`src/rtl/vga_frame_ctrl_pkg.sv`:
```
// ---------------------------------------------------------------------------
// vga_frame_ctrl_pkg
// Shared definitions for the VGA frame controller:
//   - state_t      : controller state codes (WAIT_VS=0, PRIME=1, RUN=2)
//   - ST_NOT_EMPTY : fifo_status bit meaning "FIFO holds at least one pixel"
//   - ST_HIGH      : fifo_status bit meaning "FIFO at or above 3/4 full"
//   - DEB_CYC_DEFAULT : default debounce length (10 ms at 65 MHz)
//   - next_pattern : pattern index increment with wrap at the last pattern
// ---------------------------------------------------------------------------
package vga_frame_ctrl_pkg;

  typedef enum logic [1:0] {
    WAIT_VS = 2'd0,
    PRIME   = 2'd1,
    RUN     = 2'd2,
    ST_BAD  = 2'd3
  } state_t;

  localparam int ST_NOT_EMPTY    = 0;
  localparam int ST_HIGH         = 3;
  localparam int DEB_CYC_DEFAULT = 650000;

  // Advance the pattern index, wrapping from the last pattern back to 0.
  function automatic logic [1:0] next_pattern(input logic [1:0] cur,
                                               input logic [1:0] last);
    logic [1:0] nxt;
    if (cur == last) begin
      nxt = 2'd0;
    end else begin
      nxt = cur + 2'd1;
    end
    return nxt;
  endfunction

endpackage

```
`src/rtl/vga_frame_ctrl_btn_debounce.sv`:
```
// ---------------------------------------------------------------------------
// btn_debounce
// Synchronises the raw active-low button, accepts a new level only after
// DEB_CYC consecutive identical synchronised samples, and emits a one-cycle
// press event on each accepted high->low transition.
// Ports:
//   clk    in  pixel clock
//   rst    in  synchronous reset, active-high
//   btn_n  in  raw button, active-low, asynchronous to clk
//   press  out one-cycle pulse per accepted press
// ---------------------------------------------------------------------------
module btn_debounce
  import vga_frame_ctrl_pkg::*;
#(
  parameter int DEB_CYC = DEB_CYC_DEFAULT
) (
  input  logic clk,
  input  logic rst,
  input  logic btn_n,
  output logic press
);

  localparam int CW = (DEB_CYC > 1) ? $clog2(DEB_CYC + 1) : 1;

  logic          sync1_r;
  logic          sync2_r;
  logic          level_r;
  logic [CW-1:0] cnt_r;
  logic          press_r;

  // Two-flop synchroniser, stable-sample counter and press-event register.
  always_ff @(posedge clk) begin
    if (rst) begin
      sync1_r <= 1'b1;
      sync2_r <= 1'b1;
      level_r <= 1'b1;
      cnt_r   <= '0;
      press_r <= 1'b0;
    end else begin
      sync1_r <= btn_n;
      sync2_r <= sync1_r;
      press_r <= 1'b0;
      if (sync2_r == level_r) begin
        // Any sample matching the current level restarts the stability run.
        cnt_r <= '0;
      end else if (cnt_r == CW'(DEB_CYC - 1)) begin
        // DEB_CYC-th differing sample in a row: accept the new level.
        level_r <= sync2_r;
        cnt_r   <= '0;
        press_r <= ~sync2_r;
      end else begin
        cnt_r <= cnt_r + CW'(1);
      end
    end
  end

  assign press = press_r;

endmodule

```
`src/rtl/vga_frame_ctrl.sv`:
```
// ---------------------------------------------------------------------------
// vga_frame_ctrl
// Frame-level controller between the button/LED board and the VGA pixel
// pipeline. Pattern changes are applied only at the VSync leading edge, the
// pattern generator is primed/throttled from FIFO fill status, and a FIFO
// underflow forces a re-sync at the next frame.
// Optional feature (macro VGA_FRAME_CTRL_AUTOCYCLE_EN): a frame counter that
// requests a pattern change every AUTO_FRAMES frames spent in PRIME/RUN.
// Ports:
//   clk          in  pixel clock
//   rst          in  synchronous reset, active-high
//   btn_n        in  raw pattern button, active-low, asynchronous
//   vs           in  VSync from transmitter, active level VS_POL
//   fifo_status  in  thermometer fill level (bit0 not empty .. bit3 >= 3/4)
//   gen_cke      out clock enable to pattern generator
//   gen_rst      out reset to pattern generator, active-high
//   fifo_flush   out empties pixel FIFO while high
//   pattern      out selected pattern index
//   underflow    out sticky underflow flag
//   state        out FSM state code
// ---------------------------------------------------------------------------
module vga_frame_ctrl
  import vga_frame_ctrl_pkg::*;
#(
  parameter int   DEB_CYC = DEB_CYC_DEFAULT,
  parameter int   N_PAT   = 4,
  parameter logic VS_POL  = 1'b0
`ifdef VGA_FRAME_CTRL_AUTOCYCLE_EN
  ,
  parameter int   AUTO_FRAMES = 120
`endif
) (
  input  logic       clk,
  input  logic       rst,
  input  logic       btn_n,
  input  logic       vs,
  input  logic [3:0] fifo_status,
  output logic       gen_cke,
  output logic       gen_rst,
  output logic       fifo_flush,
  output logic [1:0] pattern,
  output logic       underflow,
  output logic [1:0] state
);

  localparam logic [1:0] PAT_LAST = 2'(N_PAT - 1);

  state_t     state_r;
  state_t     state_n;
  logic [1:0] pattern_r;
  logic [1:0] pattern_n;
  logic       req_r;
  logic       req_n;
  logic       underflow_r;
  logic       underflow_n;
  logic       vs_r;
  logic       vs_d_r;
  logic       vs_edge_s;
  logic       press_s;
  logic       auto_fire_s;
  logic       pattern_chg_s;

  // Only the not-empty and high-water bits steer the controller.
  logic unused_status_s;
  assign unused_status_s = ^fifo_status[2:1];

  btn_debounce #(
    .DEB_CYC (DEB_CYC)
  ) u_btn_debounce (
    .clk   (clk),
    .rst   (rst),
    .btn_n (btn_n),
    .press (press_s)
  );

  // Leading edge of the sync pulse: registered vs just became active.
  assign vs_edge_s = (vs_r == VS_POL) && (vs_d_r != VS_POL);

`ifdef VGA_FRAME_CTRL_AUTOCYCLE_EN
  localparam int FW = $clog2(AUTO_FRAMES + 1);

  logic [FW-1:0] frame_cnt_r;
  logic          counting_s;

  assign counting_s  = vs_edge_s && ((state_r == PRIME) || (state_r == RUN));
  assign auto_fire_s = counting_s && (frame_cnt_r == FW'(AUTO_FRAMES - 1));

  // Frame counter: counts active frames, restarts on fire or pattern change.
  always_ff @(posedge clk) begin
    if (rst) begin
      frame_cnt_r <= '0;
    end else if (pattern_chg_s || auto_fire_s) begin
      frame_cnt_r <= '0;
    end else if (counting_s) begin
      frame_cnt_r <= frame_cnt_r + FW'(1);
    end else begin
      frame_cnt_r <= frame_cnt_r;
    end
  end
`else
  assign auto_fire_s = 1'b0;
  logic unused_chg_s;
  assign unused_chg_s = pattern_chg_s;
`endif

  // State, pattern, request and status registers plus VSync sampling.
  always_ff @(posedge clk) begin
    if (rst) begin
      state_r     <= WAIT_VS;
      pattern_r   <= 2'd0;
      req_r       <= 1'b0;
      underflow_r <= 1'b0;
      vs_r        <= ~VS_POL;
      vs_d_r      <= ~VS_POL;
    end else begin
      state_r     <= state_n;
      pattern_r   <= pattern_n;
      req_r       <= req_n;
      underflow_r <= underflow_n;
      vs_r        <= vs;
      vs_d_r      <= vs_r;
    end
  end

  // Next-state, pending-request and pipeline-control decode.
  always_comb begin
    state_n       = state_r;
    pattern_n     = pattern_r;
    req_n         = req_r | press_s | auto_fire_s;
    underflow_n   = underflow_r;
    pattern_chg_s = 1'b0;
    gen_cke       = 1'b0;
    gen_rst       = 1'b1;
    fifo_flush    = 1'b1;
    case (state_r)
      WAIT_VS: begin
        if (vs_edge_s) begin
          // A press landing on the edge cycle is honoured immediately.
          if (req_r || press_s) begin
            pattern_n     = next_pattern(pattern_r, PAT_LAST);
            pattern_chg_s = 1'b1;
          end else begin
            pattern_n = pattern_r;
          end
          req_n   = 1'b0;
          state_n = PRIME;
        end else begin
          state_n = WAIT_VS;
        end
      end
      PRIME: begin
        gen_rst    = 1'b0;
        fifo_flush = 1'b0;
        // Enable drops combinationally the moment the FIFO reaches 3/4.
        gen_cke    = ~fifo_status[ST_HIGH];
        if (fifo_status[ST_HIGH]) begin
          state_n = RUN;
        end else begin
          state_n = PRIME;
        end
      end
      RUN: begin
        gen_rst    = 1'b0;
        fifo_flush = 1'b0;
        gen_cke    = ~fifo_status[ST_HIGH];
        if (!fifo_status[ST_NOT_EMPTY]) begin
          // Underflow wins; any pending request stays for the next edge.
          underflow_n = 1'b1;
          state_n     = WAIT_VS;
        end else if (req_r) begin
          state_n = WAIT_VS;
        end else begin
          state_n = RUN;
        end
      end
      default: begin
        state_n = WAIT_VS;
      end
    endcase
  end

  assign pattern   = pattern_r;
  assign underflow = underflow_r;
  assign state     = state_r;

endmodule

```
`config.mk`:
```
export PLATFORM = asap7
export DESIGN_NAME = vga_frame_ctrl
export DESIGN_NICKNAME = d
export VERILOG_FILES = /design/src/rtl/vga_frame_ctrl_pkg.sv /design/src/rtl/vga_frame_ctrl_btn_debounce.sv /design/src/rtl/vga_frame_ctrl.sv
export SDC_FILE = /design/constraint.sdc
export NUM_CORES = 1
export LEC_CHECK = 0
export BUFFER_PORTS_ARGS = -buffer_cell BUFx2_ASAP7_75t_R
export CAP_MARGIN = 5
export CORE_UTILIZATION = 45
export CORNER = WC
export CTS_CLUSTER_DIAMETER = 8
export DETAILED_ROUTE_END_ITERATION = 8
export SYNTH_ARGS = -nofsm -noshare
export SYNTH_HDL_FRONTEND = slang
export SYNTH_SLANG_ARGS = --single-unit
```
`constraint.sdc`:
```
# times in ps, capacitances in fF
create_clock -name clk -period 510 [get_ports clk]
set_input_delay 76.5 -clock clk [delete_from_list [all_inputs] [get_ports clk]]
set_output_delay 76.5 -clock clk [all_outputs]
set_load 0.5 [all_outputs]
```
`asap7_excerpts/config.mk`:
```
# Some lines of asap7/config.mk
# A value set with ?= is a default, which the design's own settings replace.
export DONT_USE_CELLS          = *x1p*_ASAP7* *xp*_ASAP7*
export DONT_USE_CELLS          += SDF* ICG*
export PLACE_DENSITY ?= 0.60
export MIN_ROUTING_LAYER       ?= M2
export MIN_CLK_ROUTING_LAYER   ?= M4
export MAX_ROUTING_LAYER       ?= M7
```
`asap7_excerpts/tech.lef`:
```
# Some lines of asap7/lef/asap7_tech_1x_201209.lef
LAYER M2
  TYPE ROUTING ;
  DIRECTION HORIZONTAL ;
  WIDTH 0.018 ;
  PITCH 0.045 0.036 ;
END M2
LAYER M3
  TYPE ROUTING ;
  DIRECTION VERTICAL ;
  PITCH 0.036 ;
  WIDTH 0.018 ;
END M3
LAYER M4
  TYPE ROUTING ;
  DIRECTION HORIZONTAL ;
  PITCH 0.048 ;
  WIDTH 0.024 ;
END M4
LAYER M5
  TYPE ROUTING ;
  DIRECTION VERTICAL ;
  PITCH 0.048 ;
  WIDTH 0.024 ;
END M5
LAYER M6
  TYPE ROUTING ;
  DIRECTION HORIZONTAL ;
  PITCH 0.064 ;
  WIDTH 0.032 ;
END M6
LAYER M7
  TYPE ROUTING ;
  DIRECTION VERTICAL ;
  PITCH 0.064 ;
  WIDTH 0.032 ;
  TYPE ROUTING ;
  DIRECTION VERTICAL ;
END M7
# Some lines of asap7/lef/asap7sc7p5t_28_R_1x_220121a.lef
SITE asap7sc7p5t
  CLASS CORE ;
  SIZE 0.054 BY 0.270 ;
END asap7sc7p5t
```
`asap7_excerpts/setRC.tcl`:
```
# Some lines of asap7/setRC.tcl
# Resistance in kohm and capacitance in fF, per um of wire. Final timing uses extracted values instead.
set_layer_rc -layer M2 -resistance 4.62311E-02 -capacitance 1.84542E-01
set_layer_rc -layer M3 -resistance 3.63251E-02 -capacitance 1.53955E-01
set_layer_rc -layer M4 -resistance 2.03083E-02 -capacitance 1.89434E-01
set_layer_rc -layer M5 -resistance 1.93005E-02 -capacitance 1.71593E-01
set_layer_rc -layer M6 -resistance 1.18619E-02 -capacitance 1.76146E-01
set_layer_rc -layer M7 -resistance 1.25311E-02 -capacitance 1.47030E-01
set_wire_rc -signal -resistance 3.23151E-02 -capacitance 1.73323E-01
set_wire_rc -clock -resistance 5.13971E-02 -capacitance 1.44549E-01
```
`asap7_excerpts/cells.lib`:
```
/* Parts of the Liberty data used for synthesis and timing (excerpt, values as in the source).
   Cells: for some kinds of gate, the type with the most total area after synthesis (run 1). It also
   covers part of the worst setup path after synthesis (run 1). Some of that path's arcs have their
   delay table, with only the index points near the path's slews and loads. Of an arc's conditions,
   only those that set its delay on the path are kept. Units and nominal conditions, the same in
   each file, are given once. Everything else is left out. */
/* asap7/lib/NLDM/asap7sc7p5t_INVBUF_RVT_SS_nldm_220122.lib.gz */
library (asap7sc7p5t_INVBUF_RVT_SS_nldm_211120) {
  delay_model : table_lookup;
  capacitive_load_unit (1,ff);
  leakage_power_unit : "1pW";
  time_unit : "1ps";
  voltage_unit : "1V";
  nom_temperature : 100;
  nom_voltage : 0.63;
  operating_conditions (PVT_0P63V_100C) {
    process : 1;
    temperature : 100;
    voltage : 0.63;
  }
  lu_table_template (delay_template_7x7_x1) {
    variable_1 : input_net_transition;
    variable_2 : total_output_net_capacitance;
  }
  cell (BUFx2_ASAP7_75t_R) {
    area : 0.0729;
    pin (Y) {
      direction : output;
      function : "A";
      timing () {
        related_pin : "A";
        timing_sense : positive_unate;
        timing_type : combinational;
        cell_fall (delay_template_7x7_x1) {
          index_1 ("10, 20, 40");
          index_2 ("5.76, 11.52");
          values ( \
            "41.8852, 56.3616", \
            "45.5072, 60.0092", \
            "52.5143, 66.8659" \
          );
        }
      }
    }
    pin (A) {
      direction : input;
      capacitance : 0.5065;
      rise_capacitance : 0.5065;
      fall_capacitance : 0.506375;
    }
  }
  cell (INVx1_ASAP7_75t_R) {
    area : 0.04374;
    leakage_power () {
      value : 707.158;
    }
    pin (Y) {
      direction : output;
      function : "!A";
    }
    pin (A) {
      direction : input;
      capacitance : 0.578766;
      rise_capacitance : 0.578766;
      fall_capacitance : 0.578112;
    }
  }
}
/* asap7/lib/NLDM/asap7sc7p5t_OA_RVT_SS_nldm_211120.lib.gz */
library (asap7sc7p5t_OA_RVT_SS_nldm_211120) {
  cell (OAI21x1_ASAP7_75t_R) {
    area : 0.11664;
    leakage_power () {
      value : 1909.21;
    }
    pin (Y) {
      direction : output;
      function : "(!A1 * !A2) + (!B)";
    }
    pin (A1) {
      direction : input;
      capacitance : 1.02824;
      rise_capacitance : 1.02824;
      fall_capacitance : 1.01848;
    }
    pin (A2) {
      direction : input;
      capacitance : 0.874367;
      rise_capacitance : 0.874367;
      fall_capacitance : 0.872499;
    }
    pin (B) {
      direction : input;
      capacitance : 1.16756;
      rise_capacitance : 1.16664;
      fall_capacitance : 1.16756;
    }
  }
}
/* asap7/lib/NLDM/asap7sc7p5t_SEQ_RVT_SS_nldm_220123.lib */
library (asap7sc7p5t_SEQ_RVT_SS_nldm_220123) {
  lu_table_template (delay_template_7x7) {
    variable_1 : input_net_transition;
    variable_2 : total_output_net_capacitance;
  }
  cell (DFFHQNx1_ASAP7_75t_R) {
    area : 0.2916;
    leakage_power () {
      value : 3148.24;
    }
    pin (QN) {
      direction : output;
      function : "IQN";
      timing () {
        related_pin : "CLK";
        timing_sense : non_unate;
        timing_type : rising_edge;
        cell_fall (delay_template_7x7) {
          index_1 ("5, 10");
          index_2 ("2.88, 5.76, 11.52");
          values ( \
            "90.3294, 109.369, 140.568", \
            "92.1511, 111.196, 142.39" \
          );
        }
      }
    }
    pin (CLK) {
      direction : input;
      capacitance : 0.446638;
      rise_capacitance : 0.446567;
      fall_capacitance : 0.446638;
    }
    pin (D) {
      direction : input;
      capacitance : 0.524726;
      rise_capacitance : 0.524726;
      fall_capacitance : 0.518657;
    }
    ff (IQN,IQNN) {
      clocked_on : "CLK";
      next_state : "!D";
    }
  }
}
/* asap7/lib/NLDM/asap7sc7p5t_SIMPLE_RVT_SS_nldm_211120.lib.gz */
library (asap7sc7p5t_SIMPLE_RVT_SS_nldm_211120) {
  lu_table_template (delay_template_7x7_x1) {
    variable_1 : input_net_transition;
    variable_2 : total_output_net_capacitance;
  }
  cell (AND3x2_ASAP7_75t_R) {
    area : 0.10206;
    pin (Y) {
      direction : output;
      function : "(A * B * C)";
      timing () {
        related_pin : "C";
        timing_sense : positive_unate;
        timing_type : combinational;
        cell_rise (delay_template_7x7_x1) {
          index_1 ("10, 20");
          index_2 ("1.44, 2.88");
          values ( \
            "42.6967, 49.3225", \
            "44.7684, 51.4141" \
          );
        }
      }
    }
    pin (A) {
      direction : input;
      capacitance : 0.548068;
      rise_capacitance : 0.547896;
      fall_capacitance : 0.548068;
    }
    pin (B) {
      direction : input;
      capacitance : 0.509482;
      rise_capacitance : 0.509482;
      fall_capacitance : 0.499963;
    }
    pin (C) {
      direction : input;
      capacitance : 0.542222;
      rise_capacitance : 0.542222;
      fall_capacitance : 0.531635;
    }
  }
  cell (AND4x2_ASAP7_75t_R) {
    area : 0.11664;
    leakage_power () {
      value : 2312.82;
    }
    pin (Y) {
      direction : output;
      function : "(A * B * C * D)";
    }
    pin (A) {
      direction : input;
      capacitance : 0.551918;
      rise_capacitance : 0.551509;
      fall_capacitance : 0.551918;
    }
    pin (B) {
      direction : input;
      capacitance : 0.510145;
      rise_capacitance : 0.510145;
      fall_capacitance : 0.500609;
    }
    pin (C) {
      direction : input;
      capacitance : 0.506516;
      rise_capacitance : 0.506516;
      fall_capacitance : 0.496073;
    }
    pin (D) {
      direction : input;
      capacitance : 0.524189;
      rise_capacitance : 0.524189;
      fall_capacitance : 0.512559;
    }
  }
  cell (NAND2x1_ASAP7_75t_R) {
    area : 0.08748;
    leakage_power () {
      value : 1019.9;
    }
    pin (Y) {
      direction : output;
      function : "(!A) + (!B)";
    }
    pin (A) {
      direction : input;
      capacitance : 0.924899;
      rise_capacitance : 0.924899;
      fall_capacitance : 0.89242;
    }
    pin (B) {
      direction : input;
      capacitance : 0.924444;
      rise_capacitance : 0.924352;
      fall_capacitance : 0.924444;
    }
  }
  cell (OR5x1_ASAP7_75t_R) {
    area : 0.11664;
    pin (Y) {
      direction : output;
      function : "(A) + (B) + (C) + (D) + (E)";
      timing () {
        related_pin : "D";
        timing_sense : positive_unate;
        timing_type : combinational;
        cell_fall (delay_template_7x7_x1) {
          index_1 ("10, 20, 40");
          index_2 ("1.44, 2.88");
          values ( \
            "77.7571, 88.9359", \
            "79.7066, 90.896", \
            "82.9926, 94.1743" \
          );
        }
      }
    }
    pin (A) {
      direction : input;
      capacitance : 0.483058;
      rise_capacitance : 0.483058;
      fall_capacitance : 0.480976;
    }
    pin (B) {
      direction : input;
      capacitance : 0.434739;
      rise_capacitance : 0.428503;
      fall_capacitance : 0.434739;
    }
    pin (C) {
      direction : input;
      capacitance : 0.433194;
      rise_capacitance : 0.425076;
      fall_capacitance : 0.433194;
    }
    pin (D) {
      direction : input;
      capacitance : 0.434474;
      rise_capacitance : 0.424912;
      fall_capacitance : 0.434474;
    }
    pin (E) {
      direction : input;
      capacitance : 0.47167;
      rise_capacitance : 0.461119;
      fall_capacitance : 0.47167;
    }
  }
  cell (XNOR2x2_ASAP7_75t_R) {
    area : 0.16038;
    pin (Y) {
      direction : output;
      function : "(A * B) + (!A * !B)";
      timing () {
        related_pin : "B";
        timing_sense : negative_unate;
        timing_type : combinational;
        when : "!A";
        cell_rise (delay_template_7x7_x1) {
          index_1 ("40, 80, 160");
          index_2 ("1.44, 2.88");
          values ( \
            "52.4053, 57.6436", \
            "60.2124, 65.4359", \
            "70.7101, 75.972" \
          );
        }
      }
    }
    pin (A) {
      direction : input;
      capacitance : 0.902191;
      rise_capacitance : 0.901377;
      fall_capacitance : 0.902191;
    }
    pin (B) {
      direction : input;
      capacitance : 0.858791;
      rise_capacitance : 0.858791;
      fall_capacitance : 0.773648;
    }
  }
}
```
The excerpt's cells in the synthesized netlist (run 1)
instances and area
  cell type                      count  area (µm²)
  DFFHQNx1                       32     9.331
  AND4x2                         13     1.516
  INVx1                          24     1.050
  NAND2x1                        11     0.962
  OAI21x1                        8      0.933
  XNOR2x2                        5      0.802
  OR5x1                          6      0.700
  BUFx2                          5      0.364
  AND3x2                         3      0.306
  types not in the excerpt (23)  62     7.159
  total                          169    23.124

Slew, load and delay along the worst setup path after synthesis (run 1)
Ideal clock, no wire load.

start of the path
  path kind = register to register
  clock arrival at the launching flip-flop = 0.0 ps

arc by arc
  cell type  pins       transitions   slew at the input (ps)  fanout  load capacitance (fF)  cell delay (ps)  output arrival (ps)
  DFFHQNx1   CLK to QN  rise to fall  0.0                     6       3.82                   94.7             94.7
  OR5x1      E to Y     fall to fall  63.7                    1       0.51                   77.8             172.5
  BUFx2      A to Y     fall to fall  24.1                    9       5.85                   47.2             219.6
  OR5x1      D to Y     fall to fall  36.0                    3       2.14                   87.8             307.4
  XNOR2x2    B to Y     fall to rise  41.7                    1       0.54                   49.5             356.9
  AND3x2     C to Y     rise to rise  14.0                    1       0.52                   39.3             396.2

at the end point
  data arrival time = 396.2 ps
  data required time = 480.9 ps
  slack = 84.7 ps

==> results of run 1 <==
[layout make-up]
type / instances / area, um^2 / share of cell area
Clock buffer: 7 / 0.5978 / 0.02358
Clock inverter: 1 / 0.07290 / 0.002875
Inverter: 24 / 1.050 / 0.04140
Multi-Input combinational cell: 104 / 11.77 / 0.4641
Sequential cell: 32 / 9.331 / 0.3680
Tap cell: 52 / 1.516 / 0.05980
Timing Repair Buffer: 14 / 1.021 / 0.04025
[state kept, by name (all words and copies together), names as in the netlist]
register                count
state                       2
u_btn_debounce.level_r      1
u_btn_debounce.press        1
underflow                   1
vs_r                        1
u_btn_debounce.cnt_r       20
u_btn_debounce.sync1_r      1
vs_d_r                      1
pattern                     2
u_btn_debounce.sync2_r      1
req_r                       1
[layout by cell type (no fill, tap or decap)]
cell type / count
AND2x2: 2
AND2x6: 1
AND3x1: 7
AND3x2: 3
AND4x1: 5
AND4x2: 13
AND5x1: 2
AO21x1: 2
AO31x2: 2
AOI211x1: 1
AOI21x1: 2
BUFx2: 19
BUFx4f: 2
DFFHQNx1: 32
INVx1: 24
INVx3: 1
NAND2x1: 11
NOR2x1: 2
NOR3x1: 2
OA211x2: 1
OA21x2: 1
OA31x2: 1
OAI21x1: 8
OR2x2: 5
OR2x4: 4
OR3x1: 8
OR4x1: 1
OR4x2: 6
OR5x1: 6
OR5x2: 1
XNOR2x2: 5
XOR2x2: 2
[routing by layer]
layer  part of all wire  up-vias  GRT usage
M5                0.025        0    0.01852
M3                 0.53       59     0.1203
M4                0.057       14    0.01724
M6                    0        0          0
M7                    0        -          0
M1                    -      617          -
M2                 0.38      804     0.1069
[power by group]
part / internal [mW] / total (mW) / switching (mW) / leakage, nW
Clock: 0.0140 / 0.0336 / 0.0196 / 9.55
Sequential: 0.0586 / 0.0592 / 0.000567 / 84.5
Combinational: 0.00217 / 0.00438 / 0.00199 / 219
[worst max path at each step]
stage                                       start                  endpoint  slack, ps  cells after the start
after global placement    u_btn_debounce.cnt_r[0]  u_btn_debounce.cnt_r[18]         63                      4
after detailed placement  u_btn_debounce.cnt_r[0]  u_btn_debounce.cnt_r[19]         57                      4
after CTS                 u_btn_debounce.cnt_r[0]  u_btn_debounce.cnt_r[14]         49                      4
after floorplan           u_btn_debounce.cnt_r[0]  u_btn_debounce.cnt_r[10]         85                      5
after global routing      u_btn_debounce.cnt_r[0]  u_btn_debounce.cnt_r[14]         37                      4
final                     u_btn_debounce.cnt_r[0]  u_btn_debounce.cnt_r[19]         47                      4
[worst max-delay path, cell delays in order, from the launching register on]
cell and delay, ps:
DFFHQNx1 115, OR5x1 126, OR3x1 107, OAI21x1 35
AND4x2 55
[cells by family (layout without fill, tap and decap cells)]
family          count (synthesis)  count (layout)  share of synthesized area
xor+xnor                        7               7                    0.04855
flops                          32              32                     0.4035
buf+inv                        33              46                    0.08764
compound gates                 18              18                     0.1047
simple gates                   79              79                     0.3556
[stage by stage]
stage	hold slack (ps)	std cells	worst slack (ps)	utilization	power, mW
2_1_floorplan	67.36	169	84.71	-	0.06505
3_3_place_gp	69.63	226	62.99	0.4933	0.06607
3_5_place_dp	70.23	226	57.40	0.4933	0.06617
4_1_cts	20.41	234	49.29	0.5067	0.09809
5_1_grt	18.88	234	37.39	0.5067	0.09999
6_report	23.14	234	47.49	0.5067	0.09722
==> metrics.txt, run 1 <==
Starting Density 0.4621; WS Path Type reg -> reg; routed wire length between 300 and 400 um; register bit total from synthesis 32; Async SR Flop Fraction 0; clock skew around 8.4 ps; Vias around 1500; top cells by area, synth DFFHQNx1, AND4x2, INVx1; top cells by count, synth DFFHQNx1, INVx1, AND4x2; share of cells above drive strength 1 0.3791; HP Class in -> reg; most frequent cell after synthesis DFFHQNx1; predominant post-synthesis flop cell DFFHQNx1; Synth area leader DFFHQNx1; number of max-cap violations 0; htree depth 2; hpwl dp approximately 270 um; post-synthesis sequential area ratio 0.4035; hold depth 2; final setup TNS 0 ps; Max rail drop VDD 0.0009174 V; DR DRC count 0; Post-CTS Resized 0; pwr dens ~3800 mW/mm^2; placed inst area approximately 25 um^2; core area 50.04 um^2; worst-case clock buffer depth 2; die area 84.05 um^2; Final nets roughly 190; fillers 280; Root Buffer BUFx2; Worst-Skew Late Latency ~76 ps; global-route wire length before repair around 610 um; DR vias/cell about 6.4; arrival time at the worst endpoint 517 ps; Crit. End Element flop; Area growth, synth to finish 9.646%; min-delay src rst; Final period util 0.9069; cell count after synthesis roughly 170; worst reg2reg setup slack between 40 and 50 ps; Slew headroom 0.5755; mapped cell area 23.12 um^2; Fmax achieved between 2 and 2.5 GHz; Critical Path Source Type flop; RSZ-0062 raised after global routing false; Avg Inst Size Synth between 0.1 and 0.15 um^2; Die Ht about 9 um; Worst Path Max Fanout 11; final instance area about 25 um^2; Fin. Hold Viols 0; WL M3 188 um; Reg2Reg Depth 4; RePlAce Congestion approximately 0.55; routed wl M4 about 20 um; std cell rows 26; die width around 9.2 um; grt ovf 0; total CTS buffers 5; TritonRoute pass-1 iters 3; Netlist cell types 32; TritonCTS Sinks 32; R2R Path End u_btn_debounce.cnt_r[19]; CTS Hold Bufs 0; syn_nets between 150 and 200; fin. max-slew vios 0; top cell type's share of synthesized area 0.4035; top-level port count 16; M2 WL between 100 and 150 um; CTS tree built; Worst EP required approximately 560 ps; WL per Instance 1.509 um; worst slew pin tran about 140 ps; post-route ant nets 0; antenna cells 0; PortBufs 13; Total GRT Usage 0.05465; drt initial violations 19; hold endpoint underflow; Leak Pwr between 300 and 400 nW; FF-to-FF Start u_btn_debounce.cnt_r[0]; vias in the first global route around 1500; largest net degree at the start of global routing 20; status complete, no violations; clock-pin slew on the worst setup and hold paths approximately 48 ps; Synth warnings 1; minimum clock period 462.5 ps; post-CTS setup buffer count 0; Final setup violation count 0
Power figures use the tool's default switching activity.
==> run 2: changes to the inputs <==
--- a/config.mk
+++ b/config.mk
@@ -11,6 +11,7 @@
 export CORNER = WC
 export CTS_CLUSTER_DIAMETER = 8
 export DETAILED_ROUTE_END_ITERATION = 8
+export PLACE_DENSITY = 0.65
 export SYNTH_ARGS = -nofsm -noshare
 export SYNTH_HDL_FRONTEND = slang
 export SYNTH_SLANG_ARGS = --single-unit
==> constraint.sdc (replaced) <==
# times in ps, capacitances in fF
create_clock -name clk -period 580 [get_ports clk]
set_input_delay 29 -clock clk [delete_from_list [all_inputs] [get_ports clk]]
set_output_delay 29 -clock clk [all_outputs]
set_load 0.5 [all_outputs]
==> metrics.txt, run 2 (same netlist as run 1, synthesis figures left out) <==
RSZ-0062 raised after global routing false; worst-case clock buffer depth 2; TritonRoute pass-1 iters 2; Area growth, synth to finish 12.99%; minimum clock period roughly 470 ps; clock-pin slew on the worst setup and hold paths approximately 53 ps; most frequent cells in the layout DFFHQNx1, INVx1, BUFx2; largest net degree at the start of global routing 20; hpwl dp 268.1 um; pwr dens 3879 mW/mm^2; RePlAce Congestion approximately 0.5; arrival time at the worst endpoint between 500 and 600 ps; total power draw between 0.1 and 0.15 mW; DR DRC count 0; status complete, no violations; Crit-path slowest cell OR5x1; commonest non-fill, non-tap cell in the layout DFFHQNx1; CTS tree built; Fmax achieved approximately 2.1 GHz; clock skew roughly 8.7 ps; Final period util 0.8024; top-level port count 16; critical-path cell list OR5x1, OR3x1, OAI21x1, AND4x2; DR vias/cell approximately 6.3; Total GRT Usage 0.05514; Final nets 194; Worst Path Max Fanout 11; max incr delay on CP between 100 and 150 ps; final setup TNS 0 ps; vias in the first global route 1435; final instance area roughly 26 um^2; grt ovf 0; Vias between 1000 and 1500; Critical Path Source Type flop; WS Path Type reg -> reg; WL per Instance between 1.5 and 2 um; HP Class in -> reg; Fin. Hold Viols 0; Max rail drop VDD 0.0008875 V; Post-CTS Resized 0; die width just over 9 um; TritonCTS Sinks 32; Final setup violation count 0; Slew headroom 0.5783; htree depth 2; Root Buffer BUFx2; core area about 50 um^2; antenna cells 0; total CTS buffers 5; Leak Pwr ~330 nW; Crit. End Element flop; Worst-Skew Late Latency 77 ps; global-route wire length before repair 612 um; routed wire length around 360 um; Top reg by flops u_btn_debounce.cnt_r; std cell rows 26; drt initial violations 14; PortBufs 13; worst slew pin tran roughly 130 ps; Die Ht between 9 and 10 um; Starting Density 0.4621; die area 84.05 um^2; placed inst area approximately 25 um^2; number of max-cap violations 0; Worst EP required roughly 630 ps; Largest register FFs 20; fin. max-slew vios 0; post-route ant nets 0; share of cells above drive strength 1 0.3957
-- run 2: cell count changes in the layout (fill, tap and decap cells not counted) --
cell	delta
BUFx2	+5
BUFx4f	-2
BUFx24	+1
BUFx10	+1
-- run 2: area by class of cell --
cell class | instances | area [um^2]
clock buffer | 7 | 1.006
clock inverter | 1 | 0.07290
fill | 267 | 23.91
inverter | 24 | 1.050
multi-input combinational | 104 | 11.77
sequential | 32 | 9.331
tap | 52 | 1.516
timing repair buffer | 19 | 1.385
-- run 2: critical path: cells and delay by family (launching register included) --
family,cells,cell delay (ps)
AO/OA/AOI/OAI,1,34
AND/OR/NAND/NOR,3,288
flip-flops,1,117
-- run 2: worst paths after layout --
path	startpoint	to	slack, ps	cells past startpoint
max	u_btn_debounce.cnt_r[0]	u_btn_debounce.cnt_r[18]	115	4
min	fifo_status[0]	state[1]	8	3
max reg2reg	u_btn_debounce.cnt_r[0]	u_btn_debounce.cnt_r[18]	115	4
min reg2reg	u_btn_debounce.sync1_r	u_btn_debounce.sync2_r	60	1
-- run 2: routing by layer --
metal	wire (um)	up-vias	GRT usage
M7	0	-	0
M5	9	0	0.01652
M6	0	0	0
M4	17	16	0.01916
M1	-	627	-
M2	144	795	0.1110
M3	189	57	0.1188
-- run 2: power by group --
part	internal, mW	switching [mW]	total, mW
logic	0.00226	0.00187	0.00435
clock network	0.0266	0.0183	0.0449
registers	0.0515	0.000499	0.0521
total	0.0804	0.0206	0.101
-- run 2: stage by stage --
step | instances | worst slack (ps) | hold slack [ps] | utilization
CTS | 238 | 115.7 | 2.205 | 0.5207
detailed placement | 225 | 126.9 | 65.35 | 0.4918
global placement | 225 | 132.6 | 63.15 | 0.4918
finish | 239 | 114.6 | 8.112 | 0.5221
global route | 239 | 100.1 | 1.328 | 0.5221
floorplan | 169 | 154.7 | 45.36 | -
-- run 2: what timing repair did --
action	in CTS	in global routing
setup buffers	0	0
hold endpoints to repair	5	1
hold buffers	5	1
endpoints found under the setup margin	0	0
==> run 3: changes to the inputs <==
==> constraint.sdc (replaced) <==
# times in ps, capacitances in fF
create_clock -name clk -period 485 [get_ports clk]
set_input_delay 24.25 -clock clk [delete_from_list [all_inputs] [get_ports clk]]
set_output_delay 24.25 -clock clk [all_outputs]
set_load 0.5 [all_outputs]
==> metrics.txt, run 3 (same netlist as run 1, synthesis figures left out) <==
WS Path Type reg -> reg; hpwl dp 271.8 um; Crit-path slowest cell DFFHQNx1; Max rail drop VDD between 0.0009 and 0.001 V; Root Buffer BUFx2; Post-CTS Resized 0; status complete, no violations; max incr delay on CP 112 ps; Worst-Skew Late Latency roughly 76 ps; fin. max-slew vios 0; CTS Hold Bufs 6; pwr dens between 4000 and 5000 mW/mm^2; worst reg2reg setup slack 49 ps; placed inst area 24.83 um^2; PortBufs 13; FF-to-FF Start u_btn_debounce.cnt_r[1]; Area growth, synth to finish 12.99%; Worst setup endpoint u_btn_debounce.cnt_r[11]; post-CTS setup buffer count 0; most frequent CP cell OR4x2; Worst Path Max Fanout 16; largest net degree at the start of global routing 20; die width approximately 9.2 um; Worst EP required 558 ps; Vias 1535; R2R Path End u_btn_debounce.cnt_r[11]; Die Ht ~9.2 um; Fmax achieved 2.293 GHz; antenna cells 0; post-route ant nets 0; Reg2Reg Depth 4; CP startpoint u_btn_debounce.cnt_r[1]; Slew headroom 0.5735; total CTS buffers 5; die area between 80 and 90 um^2; fillers 256; final instance area 26.13 um^2; Largest register FFs 20; global-route wire length before repair just over 600 um; worst slew pin tran between 100 and 150 ps; Final setup violation count 0; HP Class in -> reg; critical-path cell list OR4x2, OR5x1, OR4x2, AND4x2; minimum clock period 436.0 ps; commonest non-fill, non-tap cell in the layout DFFHQNx1; Fin. Hold Viols 0; Final period util 0.8991; grt ovf 0; number of max-cap violations 0; final setup TNS 0 ps; RePlAce Congestion roughly 0.5; TritonRoute pass-1 iters 2; drt initial violations 14; routed wire length approximately 360 um; core area approximately 50 um^2; Starting Density 0.4621; Critical Path Source Type flop; top-level port count 16; busiest grt layer M3; M4 GRT Util 0.02107; TritonCTS Sinks 32; CTS tree built; Top reg by flops u_btn_debounce.cnt_r; clock-pin slew on the worst setup and hold paths between 40 and 50 ps; clock skew about 8 ps; vias in the first global route roughly 1500; Crit. End Element flop; most frequent cells in the layout DFFHQNx1, BUFx2, INVx1; arrival time at the worst endpoint 509 ps; DR vias/cell roughly 6.3; Final nets just under 200; Total GRT Usage 0.05613; share of cells above drive strength 1 0.4115; M3 GRT Util 0.1203; DR DRC count 0; Leak Pwr 326.3 nW; worst-case clock buffer depth 2; htree depth 2; RSZ-0062 raised after global routing false; WL per Instance approximately 1.5 um; M2 usage in global routing 0.1113; std cell rows 26
[run 3: worst max-delay path: cells and delay by family (launching register included)]
kind             cells  cell delay (ps)
and+or+nand+nor      4              319
DFF                  1              112
[run 3: through the flow]
| step | cells | hold slack [ps] | total power [mW] | util | worst slack (ps) |
|---|---|---|---|---|---|
| 3_3_place_gp | 228 | 58.40 | 0.06950 | 0.4962 | 59.76 |
| 4_1_cts | 242 | 0.6365 | 0.1058 | 0.5192 | 47.65 |
| 6_report | 244 | 9.547 | 0.1054 | 0.5221 | 48.96 |
| 3_5_place_dp | 228 | 59.70 | 0.06961 | 0.4962 | 56.86 |
| 2_1_floorplan | 169 | 40.61 | 0.06839 | - | 59.71 |
| 5_1_grt | 244 | 2.106 | 0.1083 | 0.5221 | 40.24 |
[run 3: area by class of cell]
cell class | instances | area (um^2) | area share
multi-input cells | 104 | 11.77 | 0.4503
inverters | 24 | 1.050 | 0.04018
flip-flops and latches | 32 | 9.331 | 0.3571
clock buffers | 7 | 0.6415 | 0.02455
repair buffers | 24 | 1.750 | 0.06696
well taps | 52 | 1.516 | 0.05804
clock inverters | 1 | 0.07290 | 0.002790
[run 3: power by group]
part,switching (mW),internal (mW)
logic,0.00241,0.00291
registers,0.000536,0.0616
clock network,0.0204,0.0172
total,0.0233,0.0817
[run 3: layer usage]
layer / up-vias / wire length (um)
M7: - / 0
M6: 0 / 0
M5: 0 / 9
M4: 17 / 16
M3: 54 / 199
M2: 827 / 139
M1: 637 / -
[run 3: how the worst min path moves through the flow]
| stage | slack (ps) | end | cells past startpoint | startpoint |
|---|---|---|---|---|
| after global routing | 2 | state[1] | 3 | fifo_status[3] |
| after floorplan | 41 | u_btn_debounce.sync1_r | 1 | btn_n |
| after detailed placement | 60 | underflow | 2 | rst |
| after global placement | 58 | underflow | 2 | rst |
| after CTS | 0.6 | vs_r | 3 | vs |
| final | 10 | state[1] | 3 | fifo_status[3] |
